$ cat src/rtl/dma_sched.sv
// DELQA DMA job scheduler: arbitrates TX/RX jobs, programs the DMA register file as bus master,
// polls for completion. Define DMA_SCHED_WDOG_EN to add the completion watchdog.
module dma_sched #(
  parameter logic [5:0]  BUS_TMO     = 6'd63,
  parameter int unsigned POLL_GAP    = 4,
  parameter int unsigned WDOG_CYCLES = 65535
) (
  input  logic        clk_i,
  input  logic        rst_i,
  input  logic        tx_req_i,
  input  logic [21:0] tx_haddr_i,
  input  logic [15:0] tx_lad_i,
  input  logic [15:0] tx_wcnt_i,
  output logic        tx_done_o,
  input  logic        rx_req_i,
  input  logic [21:0] rx_haddr_i,
  input  logic [15:0] rx_lad_i,
  input  logic [15:0] rx_wcnt_i,
  output logic        rx_done_o,
  output logic [1:0]  err_o,
  output logic        busy_o,
  output logic [2:0]  m_adr_o,
  output logic [15:0] m_dat_o,
  input  logic [15:0] m_dat_i,
  output logic        m_cyc_o,
  output logic        m_stb_o,
  output logic        m_we_o,
  output logic [1:0]  m_sel_o,
  input  logic        m_ack_i
);

  localparam logic [3:0] S_INIT   = 4'd0;
  localparam logic [3:0] S_IDLE   = 4'd1;
  localparam logic [3:0] S_WR_WC  = 4'd2;
  localparam logic [3:0] S_WR_LAD = 4'd3;
  localparam logic [3:0] S_WR_HLO = 4'd4;
  localparam logic [3:0] S_WR_HHI = 4'd5;
  localparam logic [3:0] S_WR_OP  = 4'd6;
  localparam logic [3:0] S_POLL   = 4'd7;
  localparam logic [3:0] S_CLR    = 4'd8;
  localparam logic [3:0] S_DONE   = 4'd9;

  logic [3:0]  state_q, state_d;
  logic        prio_q, prio_d;   // 1: RX wins the next tie
  logic        dir_q, dir_d;     // 1: RX job
  logic [21:0] haddr_q, haddr_d;
  logic [15:0] lad_q, lad_d;
  logic [15:0] wcnt_q, wcnt_d;
  logic        nxm_q, nxm_d;
  logic        busy_q, busy_d;
  logic        tx_done_q, tx_done_d;
  logic        rx_done_q, rx_done_d;
  logic [1:0]  err_q, err_d;
  logic        cyc_q, cyc_d;
  logic        we_q, we_d;
  logic [2:0]  adr_q, adr_d;
  logic [15:0] dat_q, dat_d;
  logic [7:0]  gap_q, gap_d;

  logic        pick_rx;
  logic [21:0] sel_haddr;
  logic [15:0] sel_lad;
  logic [15:0] sel_wcnt;
  logic        bus_need;
  logic        bus_we;
  logic [2:0]  bus_adr;
  logic [15:0] bus_dat;
  logic        wd_hit;
  logic        wd_err;
  logic        unused_dat;

  assign pick_rx   = rx_req_i && (!tx_req_i || prio_q);
  assign sel_haddr = pick_rx ? rx_haddr_i : tx_haddr_i;
  assign sel_lad   = pick_rx ? rx_lad_i   : tx_lad_i;
  assign sel_wcnt  = pick_rx ? rx_wcnt_i  : tx_wcnt_i;
  assign unused_dat = ^{m_dat_i[15:8], m_dat_i[5:0]};

  always_comb begin
    bus_need = 1'b1;
    bus_we   = 1'b1;
    bus_adr  = '0;
    bus_dat  = '0;
    case (state_q)
      S_INIT:   begin bus_adr = 3'd5; bus_dat = {10'd0, BUS_TMO}; end
      S_WR_WC:  begin bus_adr = 3'd1; bus_dat = wcnt_q; end
      S_WR_LAD: begin bus_adr = 3'd2; bus_dat = lad_q; end
      S_WR_HLO: begin bus_adr = 3'd3; bus_dat = haddr_q[15:0]; end
      S_WR_HHI: begin bus_adr = 3'd4; bus_dat = {10'd0, haddr_q[21:16]}; end
      S_WR_OP:  begin bus_adr = 3'd0; bus_dat = dir_q ? 16'h0005 : 16'h000A; end
      S_POLL:   bus_we = 1'b0;
      S_CLR:    ;
      default:  bus_need = 1'b0;
    endcase
  end

`ifdef DMA_SCHED_WDOG_EN
  logic [31:0] wd_cnt_q, wd_cnt_d;
  logic        wd_err_q, wd_err_d;

  assign wd_hit = (state_q == S_POLL) && !cyc_q && (wd_cnt_q >= WDOG_CYCLES);
  assign wd_err = wd_err_q;

  always_comb begin
    wd_cnt_d = '0;
    if (state_q == S_POLL)
      wd_cnt_d = (wd_cnt_q < WDOG_CYCLES) ? wd_cnt_q + 32'd1 : wd_cnt_q;
    wd_err_d = wd_err_q;
    if (state_q == S_IDLE)
      wd_err_d = 1'b0;
    else if (wd_hit)
      wd_err_d = 1'b1;
  end

  always_ff @(posedge clk_i or posedge rst_i) begin
    if (rst_i) begin
      wd_cnt_q <= '0;
      wd_err_q <= 1'b0;
    end else begin
      wd_cnt_q <= wd_cnt_d;
      wd_err_q <= wd_err_d;
    end
  end
`else
  assign wd_hit = 1'b0;
  assign wd_err = 1'b0;
`endif

  always_comb begin
    state_d   = state_q;
    prio_d    = prio_q;
    dir_d     = dir_q;
    haddr_d   = haddr_q;
    lad_d     = lad_q;
    wcnt_d    = wcnt_q;
    nxm_d     = nxm_q;
    busy_d    = busy_q;
    tx_done_d = 1'b0;
    rx_done_d = 1'b0;
    err_d     = '0;
    cyc_d     = cyc_q;
    we_d      = we_q;
    adr_d     = adr_q;
    dat_d     = dat_q;
    gap_d     = gap_q;

    case (state_q)
      S_IDLE: begin
        if (tx_req_i || rx_req_i) begin
          dir_d   = pick_rx;
          haddr_d = sel_haddr;
          lad_d   = sel_lad;
          wcnt_d  = sel_wcnt;
          nxm_d   = 1'b0;
          if (sel_wcnt == '0) begin
            // Empty job: report immediately, never touches the DMA engine
            state_d   = S_DONE;
            tx_done_d = !pick_rx;
            rx_done_d = pick_rx;
            prio_d    = !pick_rx;
          end else begin
            state_d = S_WR_WC;
            busy_d  = 1'b1;
          end
        end
      end
      S_DONE: state_d = S_IDLE;
      default: ;
    endcase

    if (bus_need) begin
      if (cyc_q) begin
        if (m_ack_i) begin
          cyc_d = 1'b0;
          we_d  = 1'b0;
          adr_d = '0;
          dat_d = '0;
          case (state_q)
            S_INIT:   state_d = S_IDLE;
            S_WR_WC:  state_d = S_WR_LAD;
            S_WR_LAD: state_d = S_WR_HLO;
            S_WR_HLO: state_d = S_WR_HHI;
            S_WR_HHI: state_d = S_WR_OP;
            S_WR_OP: begin
              state_d = S_POLL;
              gap_d   = '0;
            end
            S_POLL: begin
              if (m_dat_i[7]) begin
                nxm_d   = m_dat_i[6];
                state_d = S_CLR;
              end else begin
                gap_d = 8'(POLL_GAP);
              end
            end
            S_CLR: begin
              state_d   = S_DONE;
              busy_d    = 1'b0;
              tx_done_d = !dir_q;
              rx_done_d = dir_q;
              err_d     = {wd_err, nxm_q};
              prio_d    = !dir_q;
            end
            default: ;
          endcase
        end
      end else if (wd_hit) begin
        state_d = S_CLR;
        nxm_d   = 1'b0;
      end else if (gap_q != '0) begin
        gap_d = gap_q - 8'd1;
      end else begin
        cyc_d = 1'b1;
        we_d  = bus_we;
        adr_d = bus_adr;
        dat_d = bus_dat;
      end
    end
  end

  always_ff @(posedge clk_i or posedge rst_i) begin
    if (rst_i) begin
      state_q   <= S_INIT;
      prio_q    <= 1'b0;
      dir_q     <= 1'b0;
      haddr_q   <= '0;
      lad_q     <= '0;
      wcnt_q    <= '0;
      nxm_q     <= 1'b0;
      busy_q    <= 1'b0;
      tx_done_q <= 1'b0;
      rx_done_q <= 1'b0;
      err_q     <= '0;
      cyc_q     <= 1'b0;
      we_q      <= 1'b0;
      adr_q     <= '0;
      dat_q     <= '0;
      gap_q     <= '0;
    end else begin
      state_q   <= state_d;
      prio_q    <= prio_d;
      dir_q     <= dir_d;
      haddr_q   <= haddr_d;
      lad_q     <= lad_d;
      wcnt_q    <= wcnt_d;
      nxm_q     <= nxm_d;
      busy_q    <= busy_d;
      tx_done_q <= tx_done_d;
      rx_done_q <= rx_done_d;
      err_q     <= err_d;
      cyc_q     <= cyc_d;
      we_q      <= we_d;
      adr_q     <= adr_d;
      dat_q     <= dat_d;
      gap_q     <= gap_d;
    end
  end

  assign tx_done_o = tx_done_q;
  assign rx_done_o = rx_done_q;
  assign err_o     = err_q;
  assign busy_o    = busy_q;
  assign m_cyc_o   = cyc_q;
  assign m_stb_o   = cyc_q;
  assign m_we_o    = we_q;
  assign m_adr_o   = adr_q;
  assign m_dat_o   = dat_q;
  assign m_sel_o   = 2'b11;

endmodule

$ cat config.mk
export PLATFORM = ihp-sg13g2
export DESIGN_NAME = dma_sched
export DESIGN_NICKNAME = d
export VERILOG_FILES = /design/src/rtl/dma_sched.sv
export SDC_FILE = /design/constraint.sdc
export NUM_CORES = 1
export LEC_CHECK = 0
export BUFFER_PORTS_ARGS = -buffer_cell sg13g2_buf_2
export CORE_MARGIN = 20
export CORE_UTILIZATION = 40
export CTS_BUF_LIST = sg13g2_buf_16
export CTS_CLUSTER_DIAMETER = 120
export DETAILED_ROUTE_END_ITERATION = 7
export GPL_TIMING_DRIVEN = 0
export PLACE_DENSITY_LB_ADDON = 0.3
export SLEW_MARGIN = 15
export SYNTH_ARGS = -nofsm -noshare
export SYNTH_HDL_FRONTEND = slang
export SYNTH_SLANG_ARGS = --single-unit
export TNS_END_PERCENT = 5
$ cat constraint.sdc
create_clock -name clk_i -period 1.85 [get_ports clk_i]
set_input_delay 0.0925 -clock clk_i [delete_from_list [all_inputs] [get_ports clk_i]]
set_output_delay 0.0925 -clock clk_i [all_outputs]
set_load 0.02 [all_outputs]
==> results of run 1 <==
[worst max-delay path, cell delays in order, from the launching register on]
cell	delay [ps]
dfrbpq_1	180
buf_4	90
buf_1	160
and4_1	190
buf_1	100
buf_8	90
buf_2	180
buf_8	130
buf_1	210
mux2_1	210
[power by group through the flow]
| stage | Combinational (uW) | Sequential [uW] | Clock, uW |
|---|---|---|---|
| after CTS | 2220 | 4360 | 1950 |
| after floorplan | 1430 | 4380 | 0 |
| after global placement | 2080 | 4360 | 0 |
| after global routing | 2400 | 4430 | 2010 |
| after detailed placement | 2210 | 4380 | 0 |
| final | 2210 | 4350 | 1920 |
[cells in the mapped netlist (7+ instances only)]
library cell  instances  share of area
inv_1                 8         0.0045
buf_2                12          0.011
nor4_1               10          0.011
a22oi_1               7         0.0079
dfrbpq_1             94           0.48
nand2_1              18          0.014
nor3_2               10          0.017
nor2_1               12         0.0091
buf_1                14          0.011
and3_1               13          0.017
mux2_1              113           0.21
and2_1               11          0.010
a21o_1               22          0.029
a21oi_1              13          0.012
buf_8                10          0.025
nand3_1               7         0.0066
a221oi_1             14          0.021
nor2b_1               8         0.0075
buf_4                 9          0.014
o21ai_1              23          0.022
nor3_1               10         0.0094
nand2b_1             12          0.011
[timing repair]
action,4_1_cts,5_1_grt
resized for setup,0,1
hold endpoints to repair,0,0
hold buffers,0,0
setup endpoints to repair,0,24
[cells by family (layout without fill, tap and decap cells)]
group / count (synthesis) / count (layout)
buf+inv: 55 / 260
compound gates: 79 / 79
flops: 94 / 94
other cells: 2 / 3
mux: 114 / 114
simple gates: 136 / 136
[cell type report]
cell class / count / area [sq um]
buffer: 45 / 577.0
clock buffer: 17 / 771.1
clock inverter: 2 / 10.89
fill: 1307 / 11350
inverter: 10 / 59.88
multi-input combinational: 329 / 4364
sequential: 94 / 4605
tie: 3 / 21.77
timing repair buffer: 186 / 1606
[metrics by stage]
stage	instances	instance area (sq um)	hold WS, ps
2_1_floorplan	481	9627	188.1
3_3_place_gp	621	10900	261.8
3_5_place_dp	667	11230	259.3
4_1_cts	686	12010	25.25
5_1_grt	686	12020	60.37
6_report	686	12020	45.16
[worst min-delay path by stage]
| stage | from | to | slack [ps] |
|---|---|---|---|
| after floorplan | m_dat_i[6] | nxm_q$_DFF_PP0_ | 190 |
| after global placement | m_dat_i[6] | nxm_q$_DFF_PP0_ | 260 |
| after detailed placement | m_dat_i[6] | nxm_q$_DFF_PP0_ | 260 |
| after CTS | m_dat_i[6] | nxm_q$_DFF_PP0_ | 30 |
| after global routing | m_dat_i[6] | nxm_q$_DFF_PP0_ | 60 |
| final | m_dat_i[6] | nxm_q$_DFF_PP0_ | 50 |
[flip-flops by register name, indices dropped and copies added, names as in the netlist]
name       flops
busy_o         1
dir_q          1
err_o          1
gap_q          8
haddr_q       22
lad_q         16
m_adr_o        3
m_cyc_o        1
m_dat_o       16
m_we_o         1
nxm_q          1
prio_q         1
rx_done_o      1
state_q        4
tx_done_o      1
wcnt_q        16
[metal layers]
metal / routed length (um) / vias up / track usage / part of all wire
Metal1: - / 2229 / - / -
Metal2: 11390 / 2008 / 0.1847 / 0.50
Metal3: 11010 / 63 / 0.1368 / 0.48
Metal4: 381 / 0 / 0.001044 / 0.017
Metal5: 0 / - / 0 / 0
==> results.sh, run 1 <==
export IMPL_detailedPlace_worstSlack_ps=53.88
export IMPL_worst_slew_pin_transition_ps=366.2
export IMPL_ys_ff_latch=94
export IMPL_ys_types=36
export IMPL_rsz0062_at_grt="no"
export IMPL_rrSetupSlack_ps=170
export IMPL_max_slew_margin=0.8540
export IMPL_port_buffers=140
export IMPL_hold_class="input pin to flip-flop"
export IMPL_timing_final_crit_period_ps=1677
export IMPL_status="complete, but fails checks"
export IMPL_finalHoldViolCount=0
export IMPL_critPathKind="flip-flop to flip-flop"
export IMPL_worstPathArrival_ps=1770
export IMPL_yosysSeqAreaShare=0.4788
export IMPL_drt_pass1_iter_count=4
export IMPL_place_congestion=0.5948
export IMPL_power_frac_comb=0.260
export IMPL_grt_antenna_before_repair=0
export IMPL_die_w_um=195.1
export IMPL_cap_violations=0
export IMPL_antenna_cells=0
export IMPL_rows=40
export IMPL_grt_pass1_vias=4639
export IMPL_clkPwrFrac=0.227
export IMPL_maxSlewViolCount=0
export IMPL_area_growth_pct=24.92
export IMPL_yosys_warnings=1
export IMPL_period_share=0.9065
export IMPL_seqPwrFrac=0.513
export IMPL_cts_tree="built"
export IMPL_total_leakage_power_uw=0.7982
export IMPL_postCtsSetupBuffers=0
export IMPL_nets=815
export IMPL_fmax_mhz=596.3
export IMPL_critPathMaxFanout=8
export IMPL_synth_comb_area_leader="multiplexers"
export IMPL_cts_inserted_buffers=17
export IMPL_synthXorXnorAreaFrac=0
export IMPL_synth_area_sq_mm=0.009618
export IMPL_hpwlAfterDp_mm=19.21
export IMPL_nWellTaps=0
export IMPL_io_pins=158
export IMPL_end_kind="flip-flop"
export IMPL_r2r_start="state_q[0]$_DFF_PP0_"
export IMPL_cts_buffer_depth=2
export IMPL_vdd_drop_max_v=0.009579
export IMPL_overflow=0
export IMPL_initial_core_util=0.4116
export IMPL_reg2reg_depth=9
export IMPL_hold_depth=3
export IMPL_avgRoutedWirePerCell_um=33.20
export IMPL_critPathCapture="wcnt_q[2]$_DFFE_PP0P_"
export IMPL_violations="fanout limit"
export IMPL_finalPower_uw=8483
export IMPL_design_core_area_sq_mm=0.02337
export IMPL_syn_avg_cell_area_sq_um=20.04
export IMPL_postSynthCellCount=480
export IMPL_synthMuxAreaShare=0.2152
export IMPL_ant_nets=0
export IMPL_clkSinkCount=94
export IMPL_setup_viol_count_final=0
export IMPL_htreeDepth=4
export IMPL_drive_gt1_frac=0.3076
export IMPL_clock_root_buffer="buf_16"
export IMPL_swShare=0.2341
export IMPL_dr_first_iter_drc_count=125
export IMPL_final_common_cell="buf_2"
export IMPL_vias_per_cell=6.268
export IMPL_tns_ps=0
export IMPL_p_sw_uw=1986
export IMPL_die_h_um=195.1
export IMPL_crit_path_start="state_q[0]$_DFF_PP0_"
export IMPL_synthSimpleGateAreaFrac=0.1464
export IMPL_drv_fanout=1
export IMPL_setup_ws_ps=173.0
export IMPL_wl_mm=22.78
export IMPL_vias=4300
export IMPL_grt_max_degree=17
export IMPL_power_density_mw_per_mm2=706.0
export IMPL_remaining_drc_errors=0
export IMPL_grt_pass1_wl_mm=33.75
export IMPL_path_clk_slew_ps=20
export IMPL_die_area_sq_mm=0.03805
export IMPL_worstSetupStartpointType="flip-flop"
export IMPL_clk_latency_ps=220
export IMPL_clock_skew_ps=6.638
export IMPL_synthFlopType="dfrbpq_1"
export IMPL_final_cell_mix="buf_2, mux2_1, dfrbpq_1"
export IMPL_grtUsageTotal=0.07937
export IMPL_required_ps=1940
export IMPL_intPower_uw=6496
export IMPL_postLayoutCoreUtil=0.5141
export IMPL_synth_compound_area_frac=0.09203
export IMPL_reg2reg_to="wcnt_q[2]$_DFFE_PP0P_"
Note: power is estimated with default switching activity, not from simulation.
==> inputs of run 2 (changes only) <==
Settings changed: ABC_AREA set to 1.
==> run 2 against run 1 <==
Compared with the run above:
- the run still ends with fanout limit unresolved
- core utilization is 0.46 points higher
- worst setup slack lost 1.5 ps
- flip-flop and latch count stayed put
- sequential share of layout area rose by 1.5 points
- area after synthesis fell by 4.6%
- global-route usage grew 0.81 points
- critical path type unchanged
==> results.sh, run 2 <==
export IMPL_status="complete, but fails checks"
export IMPL_violations="fanout limit"
export IMPL_postLayoutCoreUtil=0.5188
export IMPL_intPower_uw=4093
export IMPL_detailedPlace_worstSlack_ps=192.5
export IMPL_grt_antenna_before_repair=0
export IMPL_fmax_mhz=595.8
export IMPL_whs_endpoint="nxm_q$_DFF_PP0_"
export IMPL_final_area_sq_mm=0.01156
export IMPL_wl_mm=23.91
export IMPL_total_leakage_power_uw=0.7343
export IMPL_worst_hold_startpoint="m_dat_i[6]"
export IMPL_drive_gt1_frac=0.2148
export IMPL_reg2reg_to="state_q[1]$_DFF_PP0_"
export IMPL_p_sw_uw=714.4
export IMPL_synthTopCellsByArea="dfrbpq_1, nand2_1, o21ai_1, nor2_1, a21oi_1"
export IMPL_io_pins=158
export IMPL_grt_max_degree=17
export IMPL_die_area_sq_mm=0.03666
export IMPL_place_congestion=0.5798
export IMPL_tns_ps=0
export IMPL_reg2reg_depth=15
export IMPL_finalHoldViolCount=0
export IMPL_dpl_cell_area_sq_mm=0.01078
export IMPL_drt_pass1_iter_count=5
export IMPL_antenna_cells=0
export IMPL_yosys_warnings=1
export IMPL_end_kind="flip-flop"
export IMPL_slowest_stage="dfrbpq_1"
export IMPL_overflow=0
export IMPL_hpwlAfterDp_mm=20.26
export IMPL_nWellTaps=0
export IMPL_crit_top_cell="nand2_1"
export IMPL_cts_resized=0
export IMPL_rsz0062_at_grt="no"
export IMPL_worstSetupStartpointType="flip-flop"
export IMPL_area_growth_pct=26.00
export IMPL_power_frac_comb=0.045
export IMPL_clkPwrFrac=0.400
export IMPL_period_share=0.9073
export IMPL_dr_wl_metal4_um=903
export IMPL_die_w_um=191.5
export IMPL_grt_pass1_vias=5061
export IMPL_cts_inserted_buffers=17
export IMPL_clk_latency_ps=220
export IMPL_nets=967
export IMPL_final_cell_mix="nand2_1, buf_2, dfrbpq_1"
export IMPL_critPathMaxFanout=8
export IMPL_postSynthCellCount=633
export IMPL_remaining_drc_errors=0
export IMPL_synth_top_area_frac=0.5018
export IMPL_ys_types=26
export IMPL_path_clk_slew_ps=30
export IMPL_avgRoutedWirePerCell_um=28.53
export IMPL_grtUsageTotal=0.08743
export IMPL_worstPathArrival_ps=1770
export IMPL_yosys_top_cells_count="nand2_1, dfrbpq_1, o21ai_1"
export IMPL_timing_final_crit_period_ps=1679
export IMPL_seqPwrFrac=0.555
export IMPL_vdd_drop_max_v=0.01145
export IMPL_required_ps=1940
export IMPL_initial_core_util=0.4117
export IMPL_dr_first_iter_drc_count=241
export IMPL_port_buffers=139
export IMPL_drv_fanout=1
export IMPL_synthFlopType="dfrbpq_1"
export IMPL_largest_reg_flops=22
export IMPL_final_common_cell="nand2_1"
export IMPL_critPathKind="flip-flop to flip-flop"
export IMPL_r2r_start="prio_q$_DFF_PP0_"
export IMPL_yosysMostFrequentCell="nand2_1"
export IMPL_cts_buffer_depth=2
export IMPL_synth_area_sq_mm=0.009177
export IMPL_postCtsSetupBuffers=0
export IMPL_cap_violations=0
export IMPL_power_density_mw_per_mm2=415.8
export IMPL_clock_root_buffer="buf_16"
export IMPL_synth_largest_area_cell="dfrbpq_1"
export IMPL_rrSetupSlack_ps=170
export IMPL_clkSinkCount=94
export IMPL_setup_ws_ps=171.5
export IMPL_syn_avg_cell_area_sq_um=14.50
export IMPL_critical_path_cell_chain="inv_1, a21oi_2, buf_1, buf_2, buf_1, nand2_1, nand2_1, nor2_1, nand2_1, nor2_1, nand2_1, nand2_1, nand2_1, nand2_1, nand2_1"
export IMPL_hold_class="input pin to flip-flop"
export IMPL_maxSlewViolCount=0
export IMPL_final_cells=838
export IMPL_worst_slew_pin_transition_ps=321.6
export IMPL_max_slew_margin=0.8718
export IMPL_swShare=0.1486
export IMPL_setup_viol_count_final=0
export IMPL_vias_per_cell=5.912
export IMPL_ys_ff_latch=94
export IMPL_cts_tree="built"
export IMPL_dp_cells=819
export IMPL_grt_pass1_wl_mm=35.73
export IMPL_largest_register="haddr_q"
export IMPL_vias=4954
export IMPL_metal2_length_mm=12.25
export IMPL_rows=39
export IMPL_ctsHoldBuffers=0
export IMPL_critical_path_max_stage_delay_ps=200
export IMPL_clock_skew_ps=6.878
export IMPL_wl_metal3_mm=10.75
export IMPL_yosysSeqAreaShare=0.5018
export IMPL_die_h_um=191.5
export IMPL_design_core_area_sq_mm=0.02229
export IMPL_ant_nets=0
export IMPL_hold_depth=3
export IMPL_htreeDepth=4
[run 2: changes by cell type after synthesis, moves of 12 or more]
cell | before | now
inv_1 | 8 | 57
buf_1 | 14 | 26
nand2_1 | 18 | 157
and3_1 | 13 | 0
nor2_1 | 12 | 53
nor2b_1 | 8 | 21
o21ai_1 | 23 | 81
mux2_1 | 113 | 10
a21oi_1 | 13 | 39
[run 2: area by class of cell]
type	count	area (sq um)
Buffer	36	328.4
Tie cell	3	21.77
Fill cell	1306	10730
Clock inverter	2	10.89
Timing Repair Buffer	185	1595
Inverter	58	323.0
Multi-Input combinational cell	443	3908
Sequential cell	94	4605
Clock buffer	17	771.1
[run 2: worst max-delay path, delay by kind of cell (launching register included)]
kind / cells / cell delay (ps)
AND/OR/NAND/NOR: 10 / 790
flip-flops: 1 / 200
AO/OA/AOI/OAI: 1 / 70
buffers and inverters: 4 / 500
[run 2: metal layers]
| metal | track usage | vias to the layer above | part of all wire |
|---|---|---|---|
| Metal4 | 0.0007376 | 2 | 0.038 |
| Metal2 | 0.2150 | 2237 | 0.51 |
| Metal1 | - | 2554 | - |
| Metal3 | 0.1422 | 161 | 0.45 |
| Metal5 | 0 | - | 0.00021 |
[run 2: through the flow]
step           hold slack, ps  total power [uW]
6_report                55.15              4808
5_1_grt                 58.86              4914
4_1_cts                 43.24              4828
3_5_place_dp            265.2              2902
3_3_place_gp            265.8              2885
2_1_floorplan           203.2              2778
[run 2: logic make-up (layout without fill, tap and decap cells)]
kind of cell	after synthesis	in the layout	share of synthesized area
AO/OA/AOI/OAI	166	166	0.1809
buffers and inverters	94	298	0.07078
other	2	3	0.001582
multiplexers	10	10	0.01977
AND/OR/NAND/NOR	267	267	0.2252
flip-flops	94	94	0.5018
[run 2: worst max path at each step]
stage	from	to	slack (ps)
2_1_floorplan	gap_q[0]$_DFFE_PP0P_	m_adr_o[2]$_DFFE_PP0P_	620
3_3_place_gp	rst_i	haddr_q[5]$_DFFE_PP0P_	330
3_5_place_dp	prio_q$_DFF_PP0_	state_q[1]$_DFF_PP0_	190
4_1_cts	prio_q$_DFF_PP0_	prio_q$_DFF_PP0_	170
5_1_grt	prio_q$_DFF_PP0_	prio_q$_DFF_PP0_	20
6_report	prio_q$_DFF_PP0_	state_q[1]$_DFF_PP0_	170
[run 2: power groups by stage]
stage	Combinational [uW]	Clock [uW]	Sequential, uW
finish	217	1920	2670
global placement	193	0	2690
floorplan	88.8	0	2690
global route	237	2010	2670
CTS	216	1950	2670
detailed placement	215	0	2690
==> inputs of run 3 (changes only) <==
Settings changed: PLACE_DENSITY set to 0.66, PLACE_DENSITY_LB_ADDON 0.3 to unset.
==> run 3 against run 2 <==
Compared with the run above:
- the run still ends with fanout limit unresolved
- critical endpoint unchanged
- wire length grew 0.26%
- largest cell class unchanged
- worst setup slack gained 42 ps
- die area is the same
- sequential share of layout area is essentially flat
- critical path type unchanged
- design area is essentially flat
- clock skew grew 7.6 ps
- core utilization is essentially flat
- final cell count shrank 0.12%
- global-route usage is the same
==> results.sh, run 3 (same netlist as run 2, synthesis figures left out) <==
export IMPL_postCtsSetupBuffers=0
export IMPL_violations="fanout limit"
export IMPL_overflow=0
export IMPL_worst_hold_startpoint="m_dat_i[6]"
export IMPL_path_clk_slew_ps=30
export IMPL_worst_slew_pin_transition_ps=324.4
export IMPL_htreeDepth=4
export IMPL_hpwlAfterDp_mm=20.03
export IMPL_intPower_uw=4092
export IMPL_vias=4906
export IMPL_largest_reg_flops=22
export IMPL_grt_pass1_wl_mm=35.94
export IMPL_vdd_drop_max_v=0.01369
export IMPL_nets=966
export IMPL_clkSinkCount=94
export IMPL_cts_tree="built"
export IMPL_die_h_um=191.5
export IMPL_fmax_mhz=611.1
export IMPL_reg2reg_depth=15
export IMPL_end_kind="flip-flop"
export IMPL_largest_register="haddr_q"
export IMPL_critPathBufInv=4
export IMPL_finalHoldViolCount=0
export IMPL_total_leakage_power_uw=0.7362
export IMPL_power_density_mw_per_mm2=417.6
export IMPL_hold_class="input pin to flip-flop"
export IMPL_cap_violations=0
export IMPL_dr_first_iter_drc_count=249
export IMPL_grtUsageTotal=0.08743
export IMPL_timing_final_crit_period_ps=1636
export IMPL_maxSlewViolCount=0
export IMPL_swShare=0.1519
export IMPL_die_w_um=191.5
export IMPL_cts_buffer_depth=2
export IMPL_clock_root_buffer="buf_16"
export IMPL_io_pins=158
export IMPL_r2r_start="prio_q$_DFF_PP0_"
export IMPL_rsz0062_at_grt="no"
export IMPL_seqPwrFrac=0.552
export IMPL_worstPathArrival_ps=1730
export IMPL_grt_pass1_vias=5224
export IMPL_design_core_area_sq_mm=0.02229
export IMPL_critPathKind="flip-flop to flip-flop"
export IMPL_grt_max_degree=17
export IMPL_critPathMaxFanout=8
export IMPL_drv_fanout=1
export IMPL_avgRoutedWirePerCell_um=28.63
export IMPL_final_common_cell="nand2_1"
export IMPL_grt_antenna_before_repair=0
export IMPL_place_congestion=0.5872
export IMPL_status="complete, but fails checks"
export IMPL_nWellTaps=0
export IMPL_remaining_drc_errors=0
export IMPL_antenna_cells=0
export IMPL_setup_viol_count_final=0
export IMPL_clkPwrFrac=0.403
export IMPL_required_ps=1940
export IMPL_power_frac_comb=0.045
export IMPL_crit_top_cell="nand2_1"
export IMPL_ant_nets=0
export IMPL_critical_path_max_stage_delay_ps=170
export IMPL_area_growth_pct=25.94
export IMPL_rows=39
export IMPL_vias_per_cell=5.861
export IMPL_hold_depth=3
export IMPL_crit_path_start="prio_q$_DFF_PP0_"
export IMPL_port_buffers=139
export IMPL_worstSetupStartpointType="flip-flop"
export IMPL_critical_path_cell_chain="inv_1, a21oi_2, buf_1, buf_2, buf_2, nand2_1, nand2_1, nor2_1, nand2_1, nor2_1, nand2_1, nand2_1, nand2_1, nand2_1, nand2_1"
export IMPL_drt_pass1_iter_count=4
export IMPL_postLayoutCoreUtil=0.5185
export IMPL_drive_gt1_frac=0.2162
export IMPL_wl_mm=23.97
export IMPL_final_cell_mix="nand2_1, buf_2, dfrbpq_1"
export IMPL_initial_core_util=0.4117
export IMPL_max_slew_margin=0.8706
export IMPL_clk_latency_ps=220
export IMPL_clock_skew_ps=14.51
export IMPL_period_share=0.8846
export IMPL_fillCellCount=1298
export IMPL_path_delay_family="simple AND/OR/NAND/NOR gates"
export IMPL_p_sw_uw=733.3
export IMPL_slowest_stage="dfrbpq_1"
export IMPL_path_depth=15
export IMPL_cts_inserted_buffers=17
export IMPL_tns_ps=0
export IMPL_die_area_sq_mm=0.03666
## run 3: changes by cell type in the layout (fill, tap and decap cells not counted), sizes merged
cell,change
buf,-1
## run 3: power by group through the flow
| stage | clock network (uW) | logic [uW] | registers, uW |
|---|---|---|---|
| after global routing | 2030 | 236 | 2660 |
| final | 1950 | 215 | 2670 |
| after detailed placement | 0 | 213 | 2690 |
| after global placement | 0 | 193 | 2690 |
| after CTS | 1960 | 214 | 2670 |
| after floorplan | 0 | 88.8 | 2690 |
## run 3: metal layers
metal	global-route usage	routed length [um]	vias up
Metal5	0	18	-
Metal4	0.0006146	832	2
Metal3	0.1419	10840	131
Metal2	0.2155	12270	2228
Metal1	-	-	2545
## run 3: cell type report
cell class	count	area (sq um)	share of cell area
sequential	94	4605	0.3984
multi-input combinational	443	3908	0.3381
timing repair buffer	184	1589	0.1375
clock buffer	17	771.1	0.06672
buffer	36	328.4	0.02841
inverter	58	323.0	0.02794
tie	3	21.77	0.001884
clock inverter	2	10.89	0.0009419
## run 3: metrics by stage
stage | hold WS [ps] | total power, uW | worst slack, ps | cells | cell area, sq um
2_1_floorplan | 203.2 | 2778 | 615.6 | 634 | 9186
3_5_place_dp | 264.1 | 2900 | 180.6 | 818 | 10770
4_1_cts | 53.92 | 4844 | 165.6 | 837 | 11560
3_3_place_gp | 266.5 | 2884 | 325.3 | 773 | 10450
6_report | 64.10 | 4826 | 213.5 | 837 | 11560
5_1_grt | 49.35 | 4926 | 27.22 | 837 | 11560
## run 3: worst paths after layout
| path | to | slack, ps |
|---|---|---|
| setup / recovery | state_q[1]$_DFF_PP0_ | 210 |
| hold / removal | nxm_q$_DFF_PP0_ | 60 |
| setup reg to reg | state_q[1]$_DFF_PP0_ | 210 |
| hold reg to reg | err_o[0]$_DFF_PP0_ | 270 |
| max in group asynchronous | lad_q[0]$_DFFE_PP0P_ | 730 |
| min in group asynchronous | state_q[2]$_DFF_PP0_ | 220 |
## run 3: worst register-to-register path, stage delays in order (launching register included)
cell and delay, ps:
dfrbpq_1 170, inv_1 100, a21oi_2 90, buf_1 150
buf_2 120, buf_2 120, nand2_1 50, nand2_1 80
nor2_1 90, nand2_1 60, nor2_1 110, nand2_1 140
nand2_1 80, nand2_1 60, nand2_1 40, nand2_1 40
## run 3: repair_timing
| action | in CTS | in global routing |
|---|---|---|
| setup endpoints to repair | 0 | 1 |
| hold buffers | 0 | 0 |
| resized for setup | 0 | 1 |
